==> src/rtl/vga_pkg.sv <==
// Shared types and default 640x480@60 timing for the VGA text path.
package vga_pkg;

    // Default raster timing, in pixels (horizontal) and lines (vertical).
    localparam int H_ACTIVE_DEF = 640;
    localparam int H_FP_DEF     = 16;
    localparam int H_SYNC_DEF   = 96;
    localparam int H_BP_DEF     = 48;
    localparam int V_ACTIVE_DEF = 480;
    localparam int V_FP_DEF     = 10;
    localparam int V_SYNC_DEF   = 2;
    localparam int V_BP_DEF     = 33;
    localparam int PIPE_DLY_DEF = 2;

    // Coordinates are 10 bits wide, so a period may not exceed 1024.
    localparam int COORD_W   = 10;
    localparam int COORD_MAX = 1 << COORD_W;

    typedef logic [COORD_W-1:0] coord_t;

    // Per-pixel timing flags carried alongside the renderer pipeline.
    typedef struct packed {
        logic act;
        logic hs;
        logic vs;
    } sync_bits_t;

    // Full period of one axis: visible + front porch + sync + back porch.
    function automatic int axisTotal(input int active, input int fp,
                                     input int sync, input int bp);
        return active + fp + sync + bp;
    endfunction

endpackage

==> src/rtl/sync_delay.sv <==
// Enable-gated shift register of sync_bits_t. Holds every stage when
// clk_en is low; reusable by any overlay layer that needs to realign its
// timing flags with a pipelined colour path.
module sync_delay
    import vga_pkg::*;
#(
    parameter int DEPTH = 2
) (
    input  logic       vga_clk,
    input  logic       rst_n,
    input  logic       clk_en,
    input  sync_bits_t syncIn,
    output sync_bits_t syncOut
);

    sync_bits_t stage [DEPTH];

    // Shift the flags one stage per enabled cycle; clear all stages on reset.
    always_ff @(posedge vga_clk or negedge rst_n) begin
        if (!rst_n) begin
            for (int i = 0; i < DEPTH; i++) begin
                stage[i] <= '0;
            end
        end else if (clk_en) begin
            stage[0] <= syncIn;
            for (int i = 1; i < DEPTH; i++) begin
                stage[i] <= stage[i-1];
            end
        end
    end

    assign syncOut = stage[DEPTH-1];

endmodule

==> src/rtl/vga_timing_gen.sv <==
// Raster timing generator for the VGA text path. Free-running x/y counters
// feed the renderer; sync/blank flags travel through a delay line matching
// the renderer latency so the registered pins line up with its colour.
//
// clk_en is a pixel strobe, not a handshake: there is no back-pressure, and
// every register in this block advances only in cycles where clk_en is 1.
module vga_timing_gen
    import vga_pkg::*;
#(
    parameter int H_ACTIVE = H_ACTIVE_DEF,
    parameter int H_FP     = H_FP_DEF,
    parameter int H_SYNC   = H_SYNC_DEF,
    parameter int H_BP     = H_BP_DEF,
    parameter int V_ACTIVE = V_ACTIVE_DEF,
    parameter int V_FP     = V_FP_DEF,
    parameter int V_SYNC   = V_SYNC_DEF,
    parameter int V_BP     = V_BP_DEF,
    parameter int PIPE_DLY = PIPE_DLY_DEF
) (
    input  logic       vga_clk,
    input  logic       rst_n,
    input  logic       clk_en,
    output coord_t     x_coord,
    output coord_t     y_coord,
    output logic       frame_start,
    input  logic [2:0] pix_in,
    output logic       hsync_n,
    output logic       vsync_n,
    output logic       de,
    output logic [2:0] rgb
);

    localparam int H_TOTAL = axisTotal(H_ACTIVE, H_FP, H_SYNC, H_BP);
    localparam int V_TOTAL = axisTotal(V_ACTIVE, V_FP, V_SYNC, V_BP);

    localparam coord_t H_LAST    = coord_t'(H_TOTAL - 1);
    localparam coord_t V_LAST    = coord_t'(V_TOTAL - 1);
    localparam coord_t COORD_ONE = coord_t'(1);

    // Sync windows as half-open integer ranges; int compares avoid the
    // 10-bit wrap when a window ends exactly at 1024.
    localparam int HS_START = H_ACTIVE + H_FP;
    localparam int HS_END   = H_ACTIVE + H_FP + H_SYNC;
    localparam int VS_START = V_ACTIVE + V_FP;
    localparam int VS_END   = V_ACTIVE + V_FP + V_SYNC;

    // Refuse to build timings the counters or delay line cannot represent.
    if (H_TOTAL > COORD_MAX || V_TOTAL > COORD_MAX) begin : g_bad_total
        $error("vga_timing_gen: H_TOTAL/V_TOTAL exceed 1024");
    end
    if (PIPE_DLY < 1 || PIPE_DLY > 8) begin : g_bad_pipe
        $error("vga_timing_gen: PIPE_DLY must be 1..8");
    end

    coord_t     xCnt;
    coord_t     yCnt;
    sync_bits_t syncNow;
    sync_bits_t syncDly;
    int         xInt;
    int         yInt;

    // Raster counters: x wraps each line, y steps on the x wrap.
    always_ff @(posedge vga_clk or negedge rst_n) begin
        if (!rst_n) begin
            xCnt <= '0;
            yCnt <= '0;
        end else if (clk_en) begin
            if (xCnt == H_LAST) begin
                xCnt <= '0;
                if (yCnt == V_LAST) begin
                    yCnt <= '0;
                end else begin
                    yCnt <= yCnt + COORD_ONE;
                end
            end else begin
                xCnt <= xCnt + COORD_ONE;
            end
        end
    end

    // Decode the current coordinate into active/sync flags.
    always_comb begin
        xInt        = int'(xCnt);
        yInt        = int'(yCnt);
        syncNow     = '0;
        syncNow.act = (xInt < H_ACTIVE) && (yInt < V_ACTIVE);
        syncNow.hs  = (xInt >= HS_START) && (xInt < HS_END);
        syncNow.vs  = (yInt >= VS_START) && (yInt < VS_END);
    end

    sync_delay #(
        .DEPTH (PIPE_DLY)
    ) u_sync_delay (
        .vga_clk (vga_clk),
        .rst_n   (rst_n),
        .clk_en  (clk_en),
        .syncIn  (syncNow),
        .syncOut (syncDly)
    );

    // Output pins: colour is masked by the delayed active flag so that
    // whatever the renderer drives during blanking never reaches rgb.
    always_ff @(posedge vga_clk or negedge rst_n) begin
        if (!rst_n) begin
            de      <= 1'b0;
            hsync_n <= 1'b1;
            vsync_n <= 1'b1;
            rgb     <= 3'b000;
        end else if (clk_en) begin
            de      <= syncDly.act;
            hsync_n <= ~syncDly.hs;
            vsync_n <= ~syncDly.vs;
            rgb     <= syncDly.act ? pix_in : 3'b000;
        end
    end

    assign x_coord     = xCnt;
    assign y_coord     = yCnt;
    // rst_n is included so the pulse stays low while the counters sit at
    // (0,0) in reset.
    assign frame_start = rst_n && clk_en && (xCnt == '0) && (yCnt == '0);

endmodule

==> config.mk <==
export PLATFORM = ihp-sg13g2
export DESIGN_NAME = vga_timing_gen
export DESIGN_NICKNAME = d
export VERILOG_FILES = /design/src/rtl/vga_pkg.sv /design/src/rtl/sync_delay.sv /design/src/rtl/vga_timing_gen.sv
export SDC_FILE = /design/constraint.sdc
export NUM_CORES = 1
export LEC_CHECK = 0
export BUFFER_PORTS_ARGS = -buffer_cell sg13g2_buf_2
export CAP_MARGIN = 20
export CORE_MARGIN = 20
export CORE_UTILIZATION = 55
export CTS_CLUSTER_DIAMETER = 30
export CTS_CLUSTER_SIZE = 8
export DETAILED_ROUTE_END_ITERATION = 8
export PLACE_DENSITY = 0.81
export REMOVE_ABC_BUFFERS = 1
export SKIP_LAST_GASP = 1
export SYNTH_ARGS = -nofsm -noshare
export SYNTH_HDL_FRONTEND = slang
export SYNTH_SLANG_ARGS = --single-unit
==> constraint.sdc <==
create_clock -name vga_clk -period 1.3 [get_ports vga_clk]
set_input_delay 0.065 -clock vga_clk [delete_from_list [all_inputs] [get_ports vga_clk]]
set_output_delay 0.065 -clock vga_clk [all_outputs]
set_load 0.01 [all_outputs]
==> ihp-sg13g2_excerpts/config.mk <==
# Some lines of ihp-sg13g2/config.mk
# The design's config.mk overrides what is set with ?=.
export DONT_USE_CELLS += \
sg13g2_lgcp_1 \
sg13g2_sighold \
sg13g2_slgcp_1 \
sg13g2_dfrbp_2
export IO_PLACER_V ?= Metal2
export IO_PLACER_H ?= Metal3
export CORE_MARGIN ?= 17.5
export PLACE_DENSITY ?= 0.65
export MIN_ROUTING_LAYER    ?= Metal2
export MAX_ROUTING_LAYER    ?= Metal5
==> ihp-sg13g2_excerpts/tech.lef <==
# Some lines of ihp-sg13g2/lef/sg13g2_tech.lef
LAYER Metal1
  TYPE ROUTING ;
  DIRECTION HORIZONTAL ;
  PITCH 0.42 ;
  WIDTH 0.16 ;
END Metal1
LAYER Metal2
  TYPE ROUTING ;
  DIRECTION VERTICAL ;
  PITCH 0.48 ;
  WIDTH 0.20 ;
END Metal2
LAYER Metal3
  TYPE ROUTING ;
  DIRECTION HORIZONTAL ;
  PITCH 0.42 ;
  WIDTH 0.20 ;
END Metal3
LAYER Metal4
  TYPE ROUTING ;
  DIRECTION VERTICAL ;
  PITCH 0.48 ;
  WIDTH 0.20 ;
END Metal4
LAYER Metal5
  TYPE ROUTING ;
  DIRECTION HORIZONTAL ;
  PITCH 0.42 ;
  WIDTH 0.20 ;
END Metal5
# Some lines of ihp-sg13g2/lef/sg13g2_stdcell.lef
SITE CoreSite
  CLASS CORE ;
  SIZE 0.48 BY 3.78 ;
END CoreSite
==> ihp-sg13g2_excerpts/setRC.tcl <==
# Some lines of ihp-sg13g2/setRC.tcl
# Resistance in kohm and capacitance in pF, per um of wire. Final timing uses extracted values instead.
set_layer_rc -layer Metal2 -resistance 2.53519E-03 -capacitance 1.69121E-04
set_layer_rc -layer Metal3 -resistance 1.54329E-03 -capacitance 1.82832E-04
set_layer_rc -layer Metal4 -resistance 6.31424E-04 -capacitance 1.66454E-04
set_layer_rc -layer Metal5 -resistance 6.84051E-04 -capacitance 8.57431E-05
set_wire_rc -signal -resistance 2.07259E-03 -capacitance 1.73072E-04
set_wire_rc -clock -resistance 2.48603E-03 -capacitance 1.44812E-04
==> ihp-sg13g2_excerpts/cells.lib <==
/* Parts of the Liberty data used for synthesis and timing (excerpt, values as in the source).
   Cells: for some kinds of gate, the type with the most instances after synthesis of the first run.
   It also covers part of the worst setup path after layout of the first run. Delay tables are given
   for some arcs of that path, cut to the rows and columns near its slews and loads. Where several
   tables fit an arc's edges, the slowest sets its delay; tables that set no delay on this path are
   left out. The other tables are samples, cut to their first index points. Other cells, attributes
   and tables are omitted. */
/* ihp-sg13g2/lib/sg13g2_stdcell_typ_1p20V_25C.lib */
library (sg13g2_stdcell_typ_1p20V_25C) {
  delay_model : table_lookup;
  capacitive_load_unit (1,pf);
  leakage_power_unit : "1pW";
  time_unit : "1ns";
  voltage_unit : "1V";
  nom_temperature : 25;
  nom_voltage : 1.2;
  operating_conditions (sg13g2_stdcell_typ_1p20V_25C) {
    process : 1;
    temperature : 25;
    voltage : 1.2;
  }
  power_lut_template (POWER_7x7ds1) {
    variable_1 : input_transition_time;
    variable_2 : total_output_net_capacitance;
  }
  lu_table_template (TIMING_DELAY_7x7ds1) {
    variable_1 : input_net_transition;
    variable_2 : total_output_net_capacitance;
  }
  power_lut_template (passive_POWER_7x1ds1) {
    variable_1 : input_transition_time;
  }
  cell (sg13g2_dfrbpq_1) {
    area : 48.9888;
    cell_leakage_power : 510.516;
    pin (Q) {
      direction : "output";
      function : "IQ";
      max_capacitance : 0.3;
      timing () {
        related_pin : "CLK";
        timing_sense : non_unate;
        timing_type : rising_edge;
        cell_rise (TIMING_DELAY_7x7ds1) {
          index_1 ("0.0186, 0.0966");
          index_2 ("0.001, 0.0234, 0.039");
          values ( \
            "0.156312, 0.221556, 0.264872", \
            "0.193883, 0.259702, 0.303134" \
          );
        }
      }
    }
    pin (CLK) {
      direction : "input";
      capacitance : 0.00276968;
      internal_power () {
        rise_power (passive_POWER_7x1ds1) {
          index_1 ("0.0186, 0.0966");
          values ( \
            "0.0110468, 0.0106605" \
          );
        }
      }
    }
    pin (D) {
      direction : "input";
      capacitance : 0.00141962;
    }
    pin (RESET_B) {
      direction : "input";
      capacitance : 0.00508666;
    }
    ff (IQ,IQN) {
      clear : "RESET_B'";
      clocked_on : "CLK";
      next_state : "D";
    }
  }
  cell (sg13g2_nand3_1) {
    area : 9.072;
    cell_leakage_power : 87.1848;
    pin (Y) {
      direction : "output";
      function : "!(A*B*C)";
      max_capacitance : 0.3;
    }
    pin (A) {
      direction : "input";
      capacitance : 0.00287977;
    }
    pin (B) {
      direction : "input";
      capacitance : 0.00300949;
    }
    pin (C) {
      direction : "input";
      capacitance : 0.00297917;
    }
  }
  cell (sg13g2_nand4_1) {
    area : 10.8864;
    pin (Y) {
      direction : "output";
      function : "!(A*B*C*D)";
      max_capacitance : 0.3;
      timing () {
        related_pin : "B";
        timing_sense : negative_unate;
        timing_type : combinational;
        cell_fall (TIMING_DELAY_7x7ds1) {
          index_1 ("0.0966, 0.174, 0.3294, 0.6408");
          index_2 ("0.001, 0.0234");
          values ( \
            "0.0971045, 0.281225", \
            "0.115536, 0.311595", \
            "0.142168, 0.366828", \
            "0.179651, 0.458491" \
          );
        }
      }
      timing () {
        related_pin : "C";
        timing_sense : negative_unate;
        timing_type : combinational;
        cell_fall (TIMING_DELAY_7x7ds1) {
          index_1 ("0.0186, 0.0966, 0.174, 0.3294");
          index_2 ("0.001, 0.0234");
          values ( \
            "0.0791897, 0.257114", \
            "0.10484, 0.287102", \
            "0.122763, 0.31317", \
            "0.149237, 0.359991" \
          );
        }
      }
    }
    pin (A) {
      direction : "input";
      capacitance : 0.00287103;
    }
    pin (B) {
      direction : "input";
      capacitance : 0.00301034;
    }
    pin (C) {
      direction : "input";
      capacitance : 0.00302907;
    }
    pin (D) {
      direction : "input";
      capacitance : 0.00299934;
    }
  }
  cell (sg13g2_nor4_2) {
    area : 21.7728;
    pin (Y) {
      direction : "output";
      function : "!(A+B+C+D)";
      max_capacitance : 0.6;
      timing () {
        related_pin : "B";
        timing_sense : negative_unate;
        timing_type : combinational;
        cell_rise (TIMING_DELAY_7x7ds1) {
          index_1 ("0.174, 0.3294, 0.6408");
          index_2 ("0.001, 0.0468, 0.078");
          values ( \
            "0.148284, 0.429142, 0.614416", \
            "0.171035, 0.469407, 0.655678", \
            "0.198486, 0.541047, 0.735455" \
          );
        }
      }
    }
    pin (A) {
      direction : "input";
      capacitance : 0.00575888;
    }
    pin (B) {
      direction : "input";
      capacitance : 0.00571716;
    }
    pin (C) {
      direction : "input";
      capacitance : 0.00567206;
    }
    pin (D) {
      direction : "input";
      capacitance : 0.00553397;
    }
  }
  cell (sg13g2_o21ai_1) {
    area : 9.072;
    cell_leakage_power : 126.64;
    pin (Y) {
      direction : "output";
      function : "!((A1+A2)*B1)";
      max_capacitance : 0.3;
    }
    pin (A1) {
      direction : "input";
      capacitance : 0.00337155;
    }
    pin (A2) {
      direction : "input";
      capacitance : 0.0033406;
    }
    pin (B1) {
      direction : "input";
      capacitance : 0.00320963;
    }
  }
  cell (sg13g2_xnor2_1) {
    area : 14.5152;
    cell_leakage_power : 194.767;
    pin (Y) {
      direction : "output";
      function : "!(A^B)";
      max_capacitance : 0.3;
      timing () {
        related_pin : "B";
        timing_sense : positive_unate;
        timing_type : combinational;
        when : "A";
        cell_fall (TIMING_DELAY_7x7ds1) {
          index_1 ("0.0966, 0.174, 0.3294");
          index_2 ("0.001, 0.0234, 0.039");
          values ( \
            "0.103958, 0.197621, 0.261463", \
            "0.124748, 0.219568, 0.283388", \
            "0.154555, 0.252014, 0.315671" \
          );
        }
      }
      internal_power () {
        related_pin : "B";
        rise_power (POWER_7x7ds1) {
          index_1 ("0.0186, 0.0966");
          index_2 ("0.001, 0.0234");
          values ( \
            "0.00795466, 0.0079216", \
            "0.00761747, 0.00777512" \
          );
        }
      }
    }
    pin (A) {
      direction : "input";
      capacitance : 0.00562179;
    }
    pin (B) {
      direction : "input";
      capacitance : 0.00508831;
    }
  }
}
; ---- After elaboration in Yosys (flattened, before gate mapping)
; Index checks and enable logic that the tools add are counted.
[op_classes]
n_addsub = 2
n_mul = 0
n_div = 0
order_cmp = 6
n_eq_ne = 2
n_shift = 0
muxes = 3
bitwise = 2
reduce_logical = 9
[op_table]
columns = op, n
row1 = 10-bit by 1-bit adder with 10-bit output (second input constant), 2
row2 = 10-bit == test (second input constant), 2
row3 = 10-bit zero test, 2
row4 = 10-bit less-than comparator (second input constant), 2
row5 = 10-bit by 9-bit less-than comparator with 1-bit output (second input constant), 2
row6 = 10-bit two-way mux, 2
row7 = 10-bit >= comparator (second input constant), 1
row8 = 10-bit by 9-bit >= comparator with 1-bit output (second input constant), 1
row9 = 1-bit logical AND, 6
row10 = 3-bit two-way mux, 1
row11 = 1-bit inverter, 2
row12 = 2-bit AND reduction, 1
[word_totals]
ff_bits = 32
latchBits = 0
mem_bits_rw = 0
mem_bits_ro = 0
inputBits = 6
output_inout_bits = 27
wordCells = 36
mem_count = 0

; ---- Depth between registers and ports, before layout
; Gate-level depths: netlist of the first run.
[depth]
depth_word = 3
ltp_mapped = 5
ltp_nobuf = 4

; ---- Cells and area by module
; Synthesis of the first run repeated with hierarchy kept, for this count alone.
[hier_totals]
cells_unflattened = 158
area_unflattened_um2 = 2933.9
[by_module_without_submodules]
columns = module, instances, cells_each, area_each_um2, seq_area_each_um2
row1 = vga_timing_gen, 1, 142, 2485.7, 1273.7
row2 = sync_delay, 1, 16, 448.2, 293.9

; ---- Least setup slack after synthesis of the first run
; Ideal clock, no wire load.
[synth_path]
kind = flip-flop to flip-flop
start = reg xCnt[1] (netlist: x_coord[1])
end = reg yCnt[6] (netlist: y_coord[6])
setup_time_ns = 0.124
arrival_ns = 1.031
t_required_ns = 1.176
slack_ns = 0.145
stages_incl_launch_ff = 5
path_buffers = 0
synth_period_minus_slack_ns = 1.155
path_cell_list = dfrbpq_1 > nand4_1 > nor4_2 > nand4_1 > xnor2_1
[synth_between]
elab_chain_cells = 2
[synth_lines]
columns = element, line_no
row1 = start: declaration, vga_timing_gen.sv:55  ; coord_t xCnt;
row2 = start signal: assignment, vga_timing_gen.sv:76  ; xCnt <= xCnt + COORD_ONE;
row3 = 10-bit == test, vga_timing_gen.sv:68  ; if (xCnt == H_LAST) begin
row4 = 2-bit AND reduction (no source line), -
row5 = end signal: assignment, vga_timing_gen.sv:73  ; yCnt <= yCnt + COORD_ONE;
row6 = end: declaration, vga_timing_gen.sv:56  ; coord_t yCnt;
; Every way passes these cells.
; A chain may end at the register's enable or synchronous reset.

; ---- Worst setup path after layout of the first run
[layout_path]
start = reg xCnt[2] (netlist: x_coord[2])
end = reg yCnt[7] (netlist: y_coord[7])
; The elaborated chain is that of the path after synthesis.

; ---- Use of the excerpt's cells after synthesis of the first run
[synth_cell_usage]
columns = lib_cell, n, total_area_um2
row1 = dfrbpq_1, 32, 1567.6
row2 = xnor2_1, 13, 188.7
row3 = nand3_1, 12, 108.9
row4 = o21ai_1, 12, 108.9
row5 = nand4_1, 11, 119.8
row6 = nor4_2, 1, 21.8
row7 = types not in the excerpt (17), 72, 722.1
row8 = total, 153, 2837.7

; ---- Cell delays on the worst setup path of the routed design of the first run
; Loads are pin plus wire capacitance. Wire resistance can move a delay away from a plain table lookup.
[layout_path_start]
kind = flip-flop to flip-flop
launch_clock_arrival_ns = 0.2175
[layout_arcs]
columns = lib_cell, pins, edges, input_wire_delay_ns, input_transition_ns, fanout, output_load_pF, cell_delay_ns, out_arrival_ns
row1 = dfrbpq_1, CLK to Q, rise to rise, 0.0000, 0.0363, 5, 0.0229, 0.2288, 0.4462
row2 = nand4_1, C to Y, rise to fall, 0.0002, 0.0995, 3, 0.0146, 0.2159, 0.6623
row3 = nor4_2, B to Y, fall to rise, 0.0002, 0.1895, 6, 0.0260, 0.3047, 0.9672
row4 = nand4_1, B to Y, rise to fall, 0.0002, 0.2723, 1, 0.0076, 0.1954, 1.1627
row5 = xnor2_1, B to Y, fall to fall, 0.0001, 0.1432, 1, 0.0026, 0.1232, 1.2860
[layout_path_end]
arrival_ns = 1.2860
t_required_ns = 1.3999
slack_ns = 0.1139

==> results.tsv, run 1 <==
stage	metric	value	unit
worst_setup_path	crit path DAT	1.29	ns
timing	max-fanout violation count	0	
power_and_ir_drop	Clock power frac	19.5	%
layout	area grow syn2layout	16.6	%
power_and_ir_drop	Pint	1.87	mW
route	mean number of vias per cell	6.45	
worst_setup_path	CP required	1.40	ns
placement	DP HPWL	4030	µm
timing	setup_tns	0	ns
clock_tree	post-CTS setup buffer count	0	
power_and_ir_drop	Net Sw Power	0.500	mW
hold_path	Worst Hold Class	input port to flop	
timing	Final Hold Vio Count	0	
logic_synthesis	post-synth cell types	23	
worst_setup_path	crit path max-delay cell type	nor4_2	
grt	via count of the first global-routing pass	1358	
clock_tree	H-tree Lvls	3	
route	DRT Pass-1 Iters	4	
timing	Final min period	1.19	ns
clock_tree	CTS root buffer	buf_4	
power_and_ir_drop	power per standard cell area	716	nW/µm²
floorplanning	n_taps	0	
worst_setup_path	CP max FO	6	
route	Routed wire per std cell	25.5	µm
clock_tree	clock transition at the registers of the reported paths	0.04	ns
clock_tree	# clock sinks	32	
layout	Ant. Diodes	0	
floorplanning	die area	12500	µm²
power_and_ir_drop	Sw Share	21.1	%
timing	clock skew	0.00304	ns
route	DRT Metal2 WL	2650	µm
clock_tree	hold-fix buffers at CTS	0	
clock_tree	CTS max path bufs	2	
logic_synthesis	Seq cells post-synth	32	
timing	fin crit share	91.2	%
timing	final setup violation count	0	
route	DR iter-0 viols	76	
timing	relative slew slack	89.1	%
grt	first-pass GRT wire length	8260	µm
power_and_ir_drop	Pwr Total	2.37	mW
route	WL final	5170	µm
layout	share of cells above drive strength 1	21.2	%
grt	GR Util All Layers	6.21	%
timing	hold_ws	0.0159	ns
timing	setup repair after global routing missed its margin	false	
logic_synthesis	synth warn	1	
worst_setup_path	Worst Setup Path Type	flop to flop	
floorplanning	Ports	33	
layout	final core utilization	68.0	%
clock_tree	TritonCTS clock tree	built	
logic_synthesis	mapped cell area	2840	µm²
route	Metal4 wire len	199	µm
worst_setup_path	critical path cell sequence	nand4_1 > nor4_2 > nand4_1 > xnor2_1	
clock_tree	number of CTS-inserted buffers	9	
worst_setup_path	Critical Path Source Type	flop	
layout	Final nets	211	
layout	most frequent cells in the layout	buf_2 (33), dfrbpq_1 (32), buf_1 (15)	
worst_setup_path	crit-path most repeated cell	nand4_1	
logic_synthesis	Synth Flop Type	dfrbpq_1	
route	Metal3 wire length	2320	µm
layout	Final Non-Filler Cells	203	
route	drt drc	0	
grt	pin count of the biggest net entering global routing	9	
worst_setup_path	cell family with most CP delay	simple AND/OR/NAND/NOR gates	
logic_synthesis	syn_area_per_cell	18.5	µm²
floorplanning	Initial Util	58.3	%
logic_synthesis	Synth Instances	153	
run	max cap viols	0	
timing	Max Clk Rate	843	MHz
floorplanning	placement row count	18	
floorplanning	Die X	112	µm
outcome	status	finished, final reports clean	
timing	slew of the pin with the lowest slew margin	0.272	ns
placement	number of port buffers	32	
floorplanning	Core Region	4870	µm²
clock_tree	CTS resizes	0	
worst_setup_path	Worst Path Buf+Inv	0	
worst_setup_path	Max stage delay on crit path	0.30	ns
floorplanning	Die Span Y	112	µm
placement	gpl congestion	0.503	
timing	Slew Limit Fails	0	
grt	initial antenna violation count	0	
layout	most common cell after layout, fill and taps aside	buf_2	
power_and_ir_drop	Flop pwr share	64.6	%
worst_setup_path	Crit. End Element	flop	
route	via count	1310	
logic_synthesis	register area share after synthesis	55.2	%
grt	total grt overflow	0	
route	post-route ant nets	0	
placement	placed cells	194	
clock_tree	clock latency at the later pin of the worst-skew pair	0.22	ns
power_and_ir_drop	maximum VDD drop	6.75	mV
power_and_ir_drop	combinational power share	15.9	%
power_and_ir_drop	Lkg Pwr	112	nW
==> worst register-to-register path, stage delays in order (launching register included) <==
cell and delay [ns]:
dfrbpq_1 0.23, nand4_1 0.22, nor4_2 0.30, nand4_1 0.20, xnor2_1 0.12
==> logic make-up (layout without fill, tap and decap cells) <==
group	Yosys count	after routing	synth area share [%]
AOI/OAI and AO/OA	18	18	6.14
xor gates and xnor gates	14	14	7.16
buffers and inverters	17	67	4.28
DFF	32	32	55.2
muxes	6	6	3.84
and+or+nand+nor	66	66	23.3
==> flip-flops by register name, indices dropped and copies added (netlist names) <==
name	flops
vsync_n	1
x_coord	10
de	1
u_sync_delay.stage	3
hsync_n	1
y_coord	10
u_sync_delay.syncOut	3
rgb	3
==> synthesized netlist by cell type (5+ instances only) <==
cell,count,area (µm²)
and4_1,5,72.6
buf_1,6,43.5
dfrbpq_1,32,1570
inv_1,10,54.4
mux2_1,6,109
nand2_1,11,79.8
nand3_1,12,109
nand4_1,11,120
nor2_1,6,43.5
nor4_1,7,76.2
o21ai_1,12,109
xnor2_1,13,189
==> per-stage QoR <==
| step | setup slack, ns | instance area, µm² |
|---|---|---|
| 2_1_floorplan | 0.145 | 2770 |
| 3_3_place_gp | 0.209 | 3180 |
| 3_5_place_dp | 0.128 | 3180 |
| 4_1_cts | 0.112 | 3310 |
| 5_1_grt | 0.0190 | 3310 |
| 6_report | 0.114 | 3310 |
==> power groups by stage <==
stage	Combinational [mW]	Sequential [mW]	Clock, mW
2_1_floorplan	0.144	1.58	0
5_1_grt	0.410	1.54	0.517
3_5_place_dp	0.379	1.55	0
3_3_place_gp	0.366	1.54	0
4_1_cts	0.380	1.53	0.475
6_report	0.377	1.53	0.461
==> worst paths after layout <==
path	startpoint	end	slack, ns	depth (start not counted)
max in group asynchronous	rst_n	rgb[1]$_DFFE_PN0P_	0.83	3
setup reg to reg	x_coord[2]$_DFFE_PN0P_	y_coord[7]$_DFFE_PN0P_	0.11	4
hold / removal	pix_in[1]	rgb[1]$_DFFE_PN0P_	0.02	3
hold reg to reg	rgb[0]$_DFFE_PN0P_	rgb[0]$_DFFE_PN0P_	0.29	2
min in group asynchronous	rst_n	u_sync_delay.stage[3]$_DFFE_PN0P_	0.09	1
setup / recovery	x_coord[2]$_DFFE_PN0P_	y_coord[7]$_DFFE_PN0P_	0.11	4
==> cell type report <==
type	count	area [µm²]
inverters	10	54.4
fillers	245	1560
multi-input cells	104	1150
repair buffers	48	408
clock buffers	9	131
flip-flops and latches	32	1570
==> per-layer routing <==
layer	global-route usage, %	part of all wire, %
Metal2	15.6	51
Metal3	9.99	45
Metal4	0	3.8
Metal5	0	0
Note: power is estimated with default switching activity, not from simulation.
==> run 2, diff against run 1 <==
Settings changed: ABC_AREA set to 1, CORE_UTILIZATION 55 to 54, CTS_BUF_LIST set to sg13g2_buf_16, PLACE_DENSITY 0.81 to 0.8.
==> run 2 against run 1 <==
  * Synthesized cell count increased by 14%
  * Global-route usage increased by 0.27 points
  * Wire length increased by 2.2%
  * Count of clock-buffer cells in the layout unchanged
  * Die area about the same
  * First-iteration DRC count increased by 18%
  * Clock skew decreased by 0.0015 ns
  * Utilization increased by 3.9 points
  * Power increased by 43%
  * Via count increased by 0.76%
  * Highest routed layer unchanged
==> results.tsv, run 2 <==
stage	metric	value	unit	change
outcome	status	finished, final reports clean		unchanged
floorplanning	Die X	112	µm	about the same
placement	number of port buffers	32		unchanged
logic_synthesis	top cells by area, synth	dfrbpq_1 (56%), inv_1 (6.3%), nand2_1 (6.3%)		was dfrbpq_1 (55%), xnor2_1 (6.6%), nand4_1 (4.2%)
timing	slew of the pin with the lowest slew margin	0.237	ns	was 0.272 ns
floorplanning	placement row count	18		unchanged
route	post-route ant nets	0		unchanged
clock_tree	clock transition at the registers of the reported paths	0.02	ns	was 0.04 ns
logic_synthesis	Synth Instances	175		was 153
worst_setup_path	CP required	1.34	ns	was 1.40 ns
clock_tree	CTS max path bufs	2		unchanged
logic_synthesis	top cell type's share of synthesized area	56.3	%	was 55.2%
clock_tree	CTS root buffer	buf_16		was buf_4
timing	relative slew slack	90.5	%	was 89.1%
timing	hold_ws	0.0851	ns	was 0.0159 ns
clock_tree	H-tree Lvls	3		unchanged
power_and_ir_drop	Flop pwr share	48.9	%	was 64.6%
power_and_ir_drop	power per standard cell area	969	nW/µm²	was 716 nW/µm²
layout	# fillers	211		was 245
route	DR iter-0 viols	90		was 76
logic_synthesis	Seq cells post-synth	32		unchanged
timing	Final min period	1.18	ns	was 1.19 ns
run	max cap viols	0		unchanged
placement	DP HPWL	4180	µm	was 4030 µm
timing	clock skew	0.00156	ns	was 0.00304 ns
logic_synthesis	register area share after synthesis	56.3	%	was 55.2%
floorplanning	die area	12500	µm²	about the same
logic_synthesis	post-synth cell types	24		was 23
route	WL final	5290	µm	was 5170 µm
timing	max-fanout violation count	0		unchanged
route	DRT Pass-1 Iters	4		unchanged
power_and_ir_drop	Clock power frac	39.4	%	was 19.5%
layout	final core utilization	71.9	%	was 68.0%
layout	Ant. Diodes	0		unchanged
layout	most frequent cells in the layout	inv_1 (32), dfrbpq_1 (32), buf_2 (32)		was buf_2 (33), dfrbpq_1 (32), buf_1 (15)
hold_path	Worst Hold Class	input port to flop		unchanged
worst_setup_path	Crit. End Element	flop		unchanged
logic_synthesis	top post-synthesis cells by count	dfrbpq_1 (32), inv_1 (32), nand2_1 (24)		was dfrbpq_1 (32), xnor2_1 (13), nand3_1 (12), o21ai_1 (12)
worst_setup_path	crit path max-delay cell type	dfrbpq_1		was nor4_2
timing	setup repair after global routing missed its margin	false		unchanged
timing	Final WS setup	0.121	ns	was 0.114 ns
power_and_ir_drop	Lkg Pwr	114	nW	was 112 nW
logic_synthesis	mapped cell area	2780	µm²	was 2840 µm²
worst_setup_path	Worst Path Buf+Inv	0		unchanged
clock_tree	TritonCTS clock tree	built		unchanged
floorplanning	n_taps	0		unchanged
power_and_ir_drop	combinational power share	11.7	%	was 15.9%
route	Routed wire per std cell	24.0	µm	was 25.5 µm
logic_synthesis	Synth Flop Type	dfrbpq_1		unchanged
route	drt drc	0		unchanged
clock_tree	# clock sinks	32		unchanged
clock_tree	post-CTS setup buffer count	0		unchanged
timing	Slew Limit Fails	0		unchanged
grt	GR Util All Layers	6.48	%	was 6.21%
timing	fin crit share	90.7	%	was 91.2%
logic_synthesis	syn_area_per_cell	15.9	µm²	was 18.5 µm²
floorplanning	Core Region	4870	µm²	unchanged
floorplanning	Ports	33		unchanged
grt	total grt overflow	0		unchanged
layout	area grow syn2layout	25.7	%	was 16.6%
timing	Final Hold Vio Count	0		unchanged
worst_setup_path	crit-path most repeated cell	nand2_1		was nand4_1
grt	first-pass GRT wire length	8580	µm	was 8260 µm
logic_synthesis	area leader, netlist	dfrbpq_1		unchanged
grt	pin count of the biggest net entering global routing	9		unchanged
grt	initial antenna violation count	0		unchanged
floorplanning	Initial Util	57.2	%	was 58.3%
route	DRT Metal2 WL	2760	µm	was 2650 µm
route	via count	1320		was 1,310
worst_setup_path	crit path DAT	1.22	ns	was 1.29 ns
layout	share of cells above drive strength 1	21.4	%	was 21.2%
worst_setup_path	Critical Path Source Type	flop		unchanged
grt	via count of the first global-routing pass	1328		was 1,358
power_and_ir_drop	Net Sw Power	0.674	mW	was 0.500 mW
route	mean number of vias per cell	6.00		was 6.45
worst_setup_path	Max stage delay on crit path	0.21	ns	was 0.30 ns
worst_setup_path	Worst Setup Path Type	flop to flop		unchanged
placement	dpl ws	0.111	ns	was 0.128 ns
timing	final setup violation count	0		unchanged
worst_setup_path	critical path cell sequence	nand2_1 > nor2b_2 > nand2_2 > nor2_2 > nand2_1 > o21ai_1 > and2_1		was nand4_1 > nor4_2 > nand4_1 > xnor2_1
floorplanning	Die Span Y	112	µm	about the same
timing	setup_tns	0	ns	unchanged
power_and_ir_drop	Pint	2.72	mW	was 1.87 mW
route	Metal3 wire length	2180	µm	was 2320 µm
worst_setup_path	CP max FO	8		was 6
route	Metal4 wire len	343	µm	was 199 µm
clock_tree	clock latency at the later pin of the worst-skew pair	0.16	ns	was 0.22 ns
power_and_ir_drop	Sw Share	19.9	%	was 21.1%
worst_setup_path	cell family with most CP delay	simple AND/OR/NAND/NOR gates		unchanged
clock_tree	number of CTS-inserted buffers	9		unchanged
logic_synthesis	synth warn	1		unchanged
placement	gpl congestion	0.501		was 0.503
clock_tree	hold-fix buffers at CTS	0		unchanged
power_and_ir_drop	maximum VDD drop	4.00	mV	was 6.75 mV
timing	Max Clk Rate	848	MHz	was 843 MHz
layout	Final nets	228		was 211
[run 2: cell types whose count changed after synthesis, moves of 3 or more]
cell,change
nand2_1,+13
and4_1,-4
a21oi_1,+4
a21o_1,-3
nor2_1,+11
xnor2_1,-7
nand4_1,-8
nor4_1,-5
inv_1,+22
mux2_1,-5
buf_1,-5
nor2b_1,+3
nor3_1,+4
[run 2: final timing paths]
kind | from | to | slack, ns | cells past startpoint
max | x_coord[0]$_DFFE_PN0P_ | y_coord[7]$_DFFE_PN0P_ | 0.12 | 7
max in group asynchronous | rst_n | x_coord[6]$_DFFE_PN0P_ | 0.65 | 3
max reg2reg | x_coord[0]$_DFFE_PN0P_ | y_coord[7]$_DFFE_PN0P_ | 0.12 | 7
min reg2reg | de$_DFFE_PN0P_ | de$_DFFE_PN0P_ | 0.29 | 2
min in group asynchronous | rst_n | rgb[2]$_DFFE_PN0P_ | 0.14 | 1
min | pix_in[0] | rgb[0]$_DFFE_PN0P_ | 0.09 | 3
[run 2: cell type report]
class / instances / area (µm²) / share of cell area, %
inverter: 32 / 174 / 4.98
multi-input combinational: 109 / 1010 / 29.0
clock buffer: 9 / 408 / 11.7
timing repair buffer: 38 / 334 / 9.54
sequential: 32 / 1570 / 44.8
[run 2: stage by stage]
step	cells	instance area, µm²	total power, mW
floorplan	173	2750	1.86
global placement	211	3090	2.04
detailed placement	211	3090	2.07
CTS	220	3490	3.42
global route	220	3500	3.52
finish	220	3500	3.39
[run 2: cells by family (layout without fill, tap and decap cells)]
kind of cell | Yosys count | after routing | share of synthesized area [%]
multiplexers | 1 | 1 | 0.652
XOR/XNOR | 9 | 9 | 4.69
flip-flops | 32 | 32 | 56.3
AND/OR/NAND/NOR | 80 | 80 | 24.8
buffers and inverters | 34 | 79 | 7.37
AO/OA/AOI/OAI | 19 | 19 | 6.19
[run 2: metal layers]
layer | track usage (%) | vias to the layer above | part of all wire [%]
Metal5 | 0 | - | 0
Metal4 | 0 | 0 | 6.5
Metal3 | 9.25 | 52 | 41
Metal2 | 17.9 | 588 | 52
Metal1 | - | 680 | -
[run 2: power by group through the flow]
stage / Clock [mW] / Sequential [mW] / Combinational, mW
2_1_floorplan: 0 / 1.67 / 0.189
3_3_place_gp: 0 / 1.65 / 0.388
3_5_place_dp: 0 / 1.67 / 0.401
4_1_cts: 1.35 / 1.66 / 0.409
5_1_grt: 1.39 / 1.68 / 0.451
6_report: 1.34 / 1.66 / 0.396
[run 2: worst reg2reg max path: stages, from the launching register on]
cell      delay (ns)
dfrbpq_1        0.21
nand2_1         0.10
nor2b_2         0.11
nand2_2         0.11
nor2_2          0.16
nand2_1         0.12
o21ai_1         0.13
and2_1          0.12
[run 2: timing repair]
item,4_1_cts,5_1_grt
setup endpoints to repair,0,1
gates resized for setup,0,1
endpoints found under the hold margin,0,0
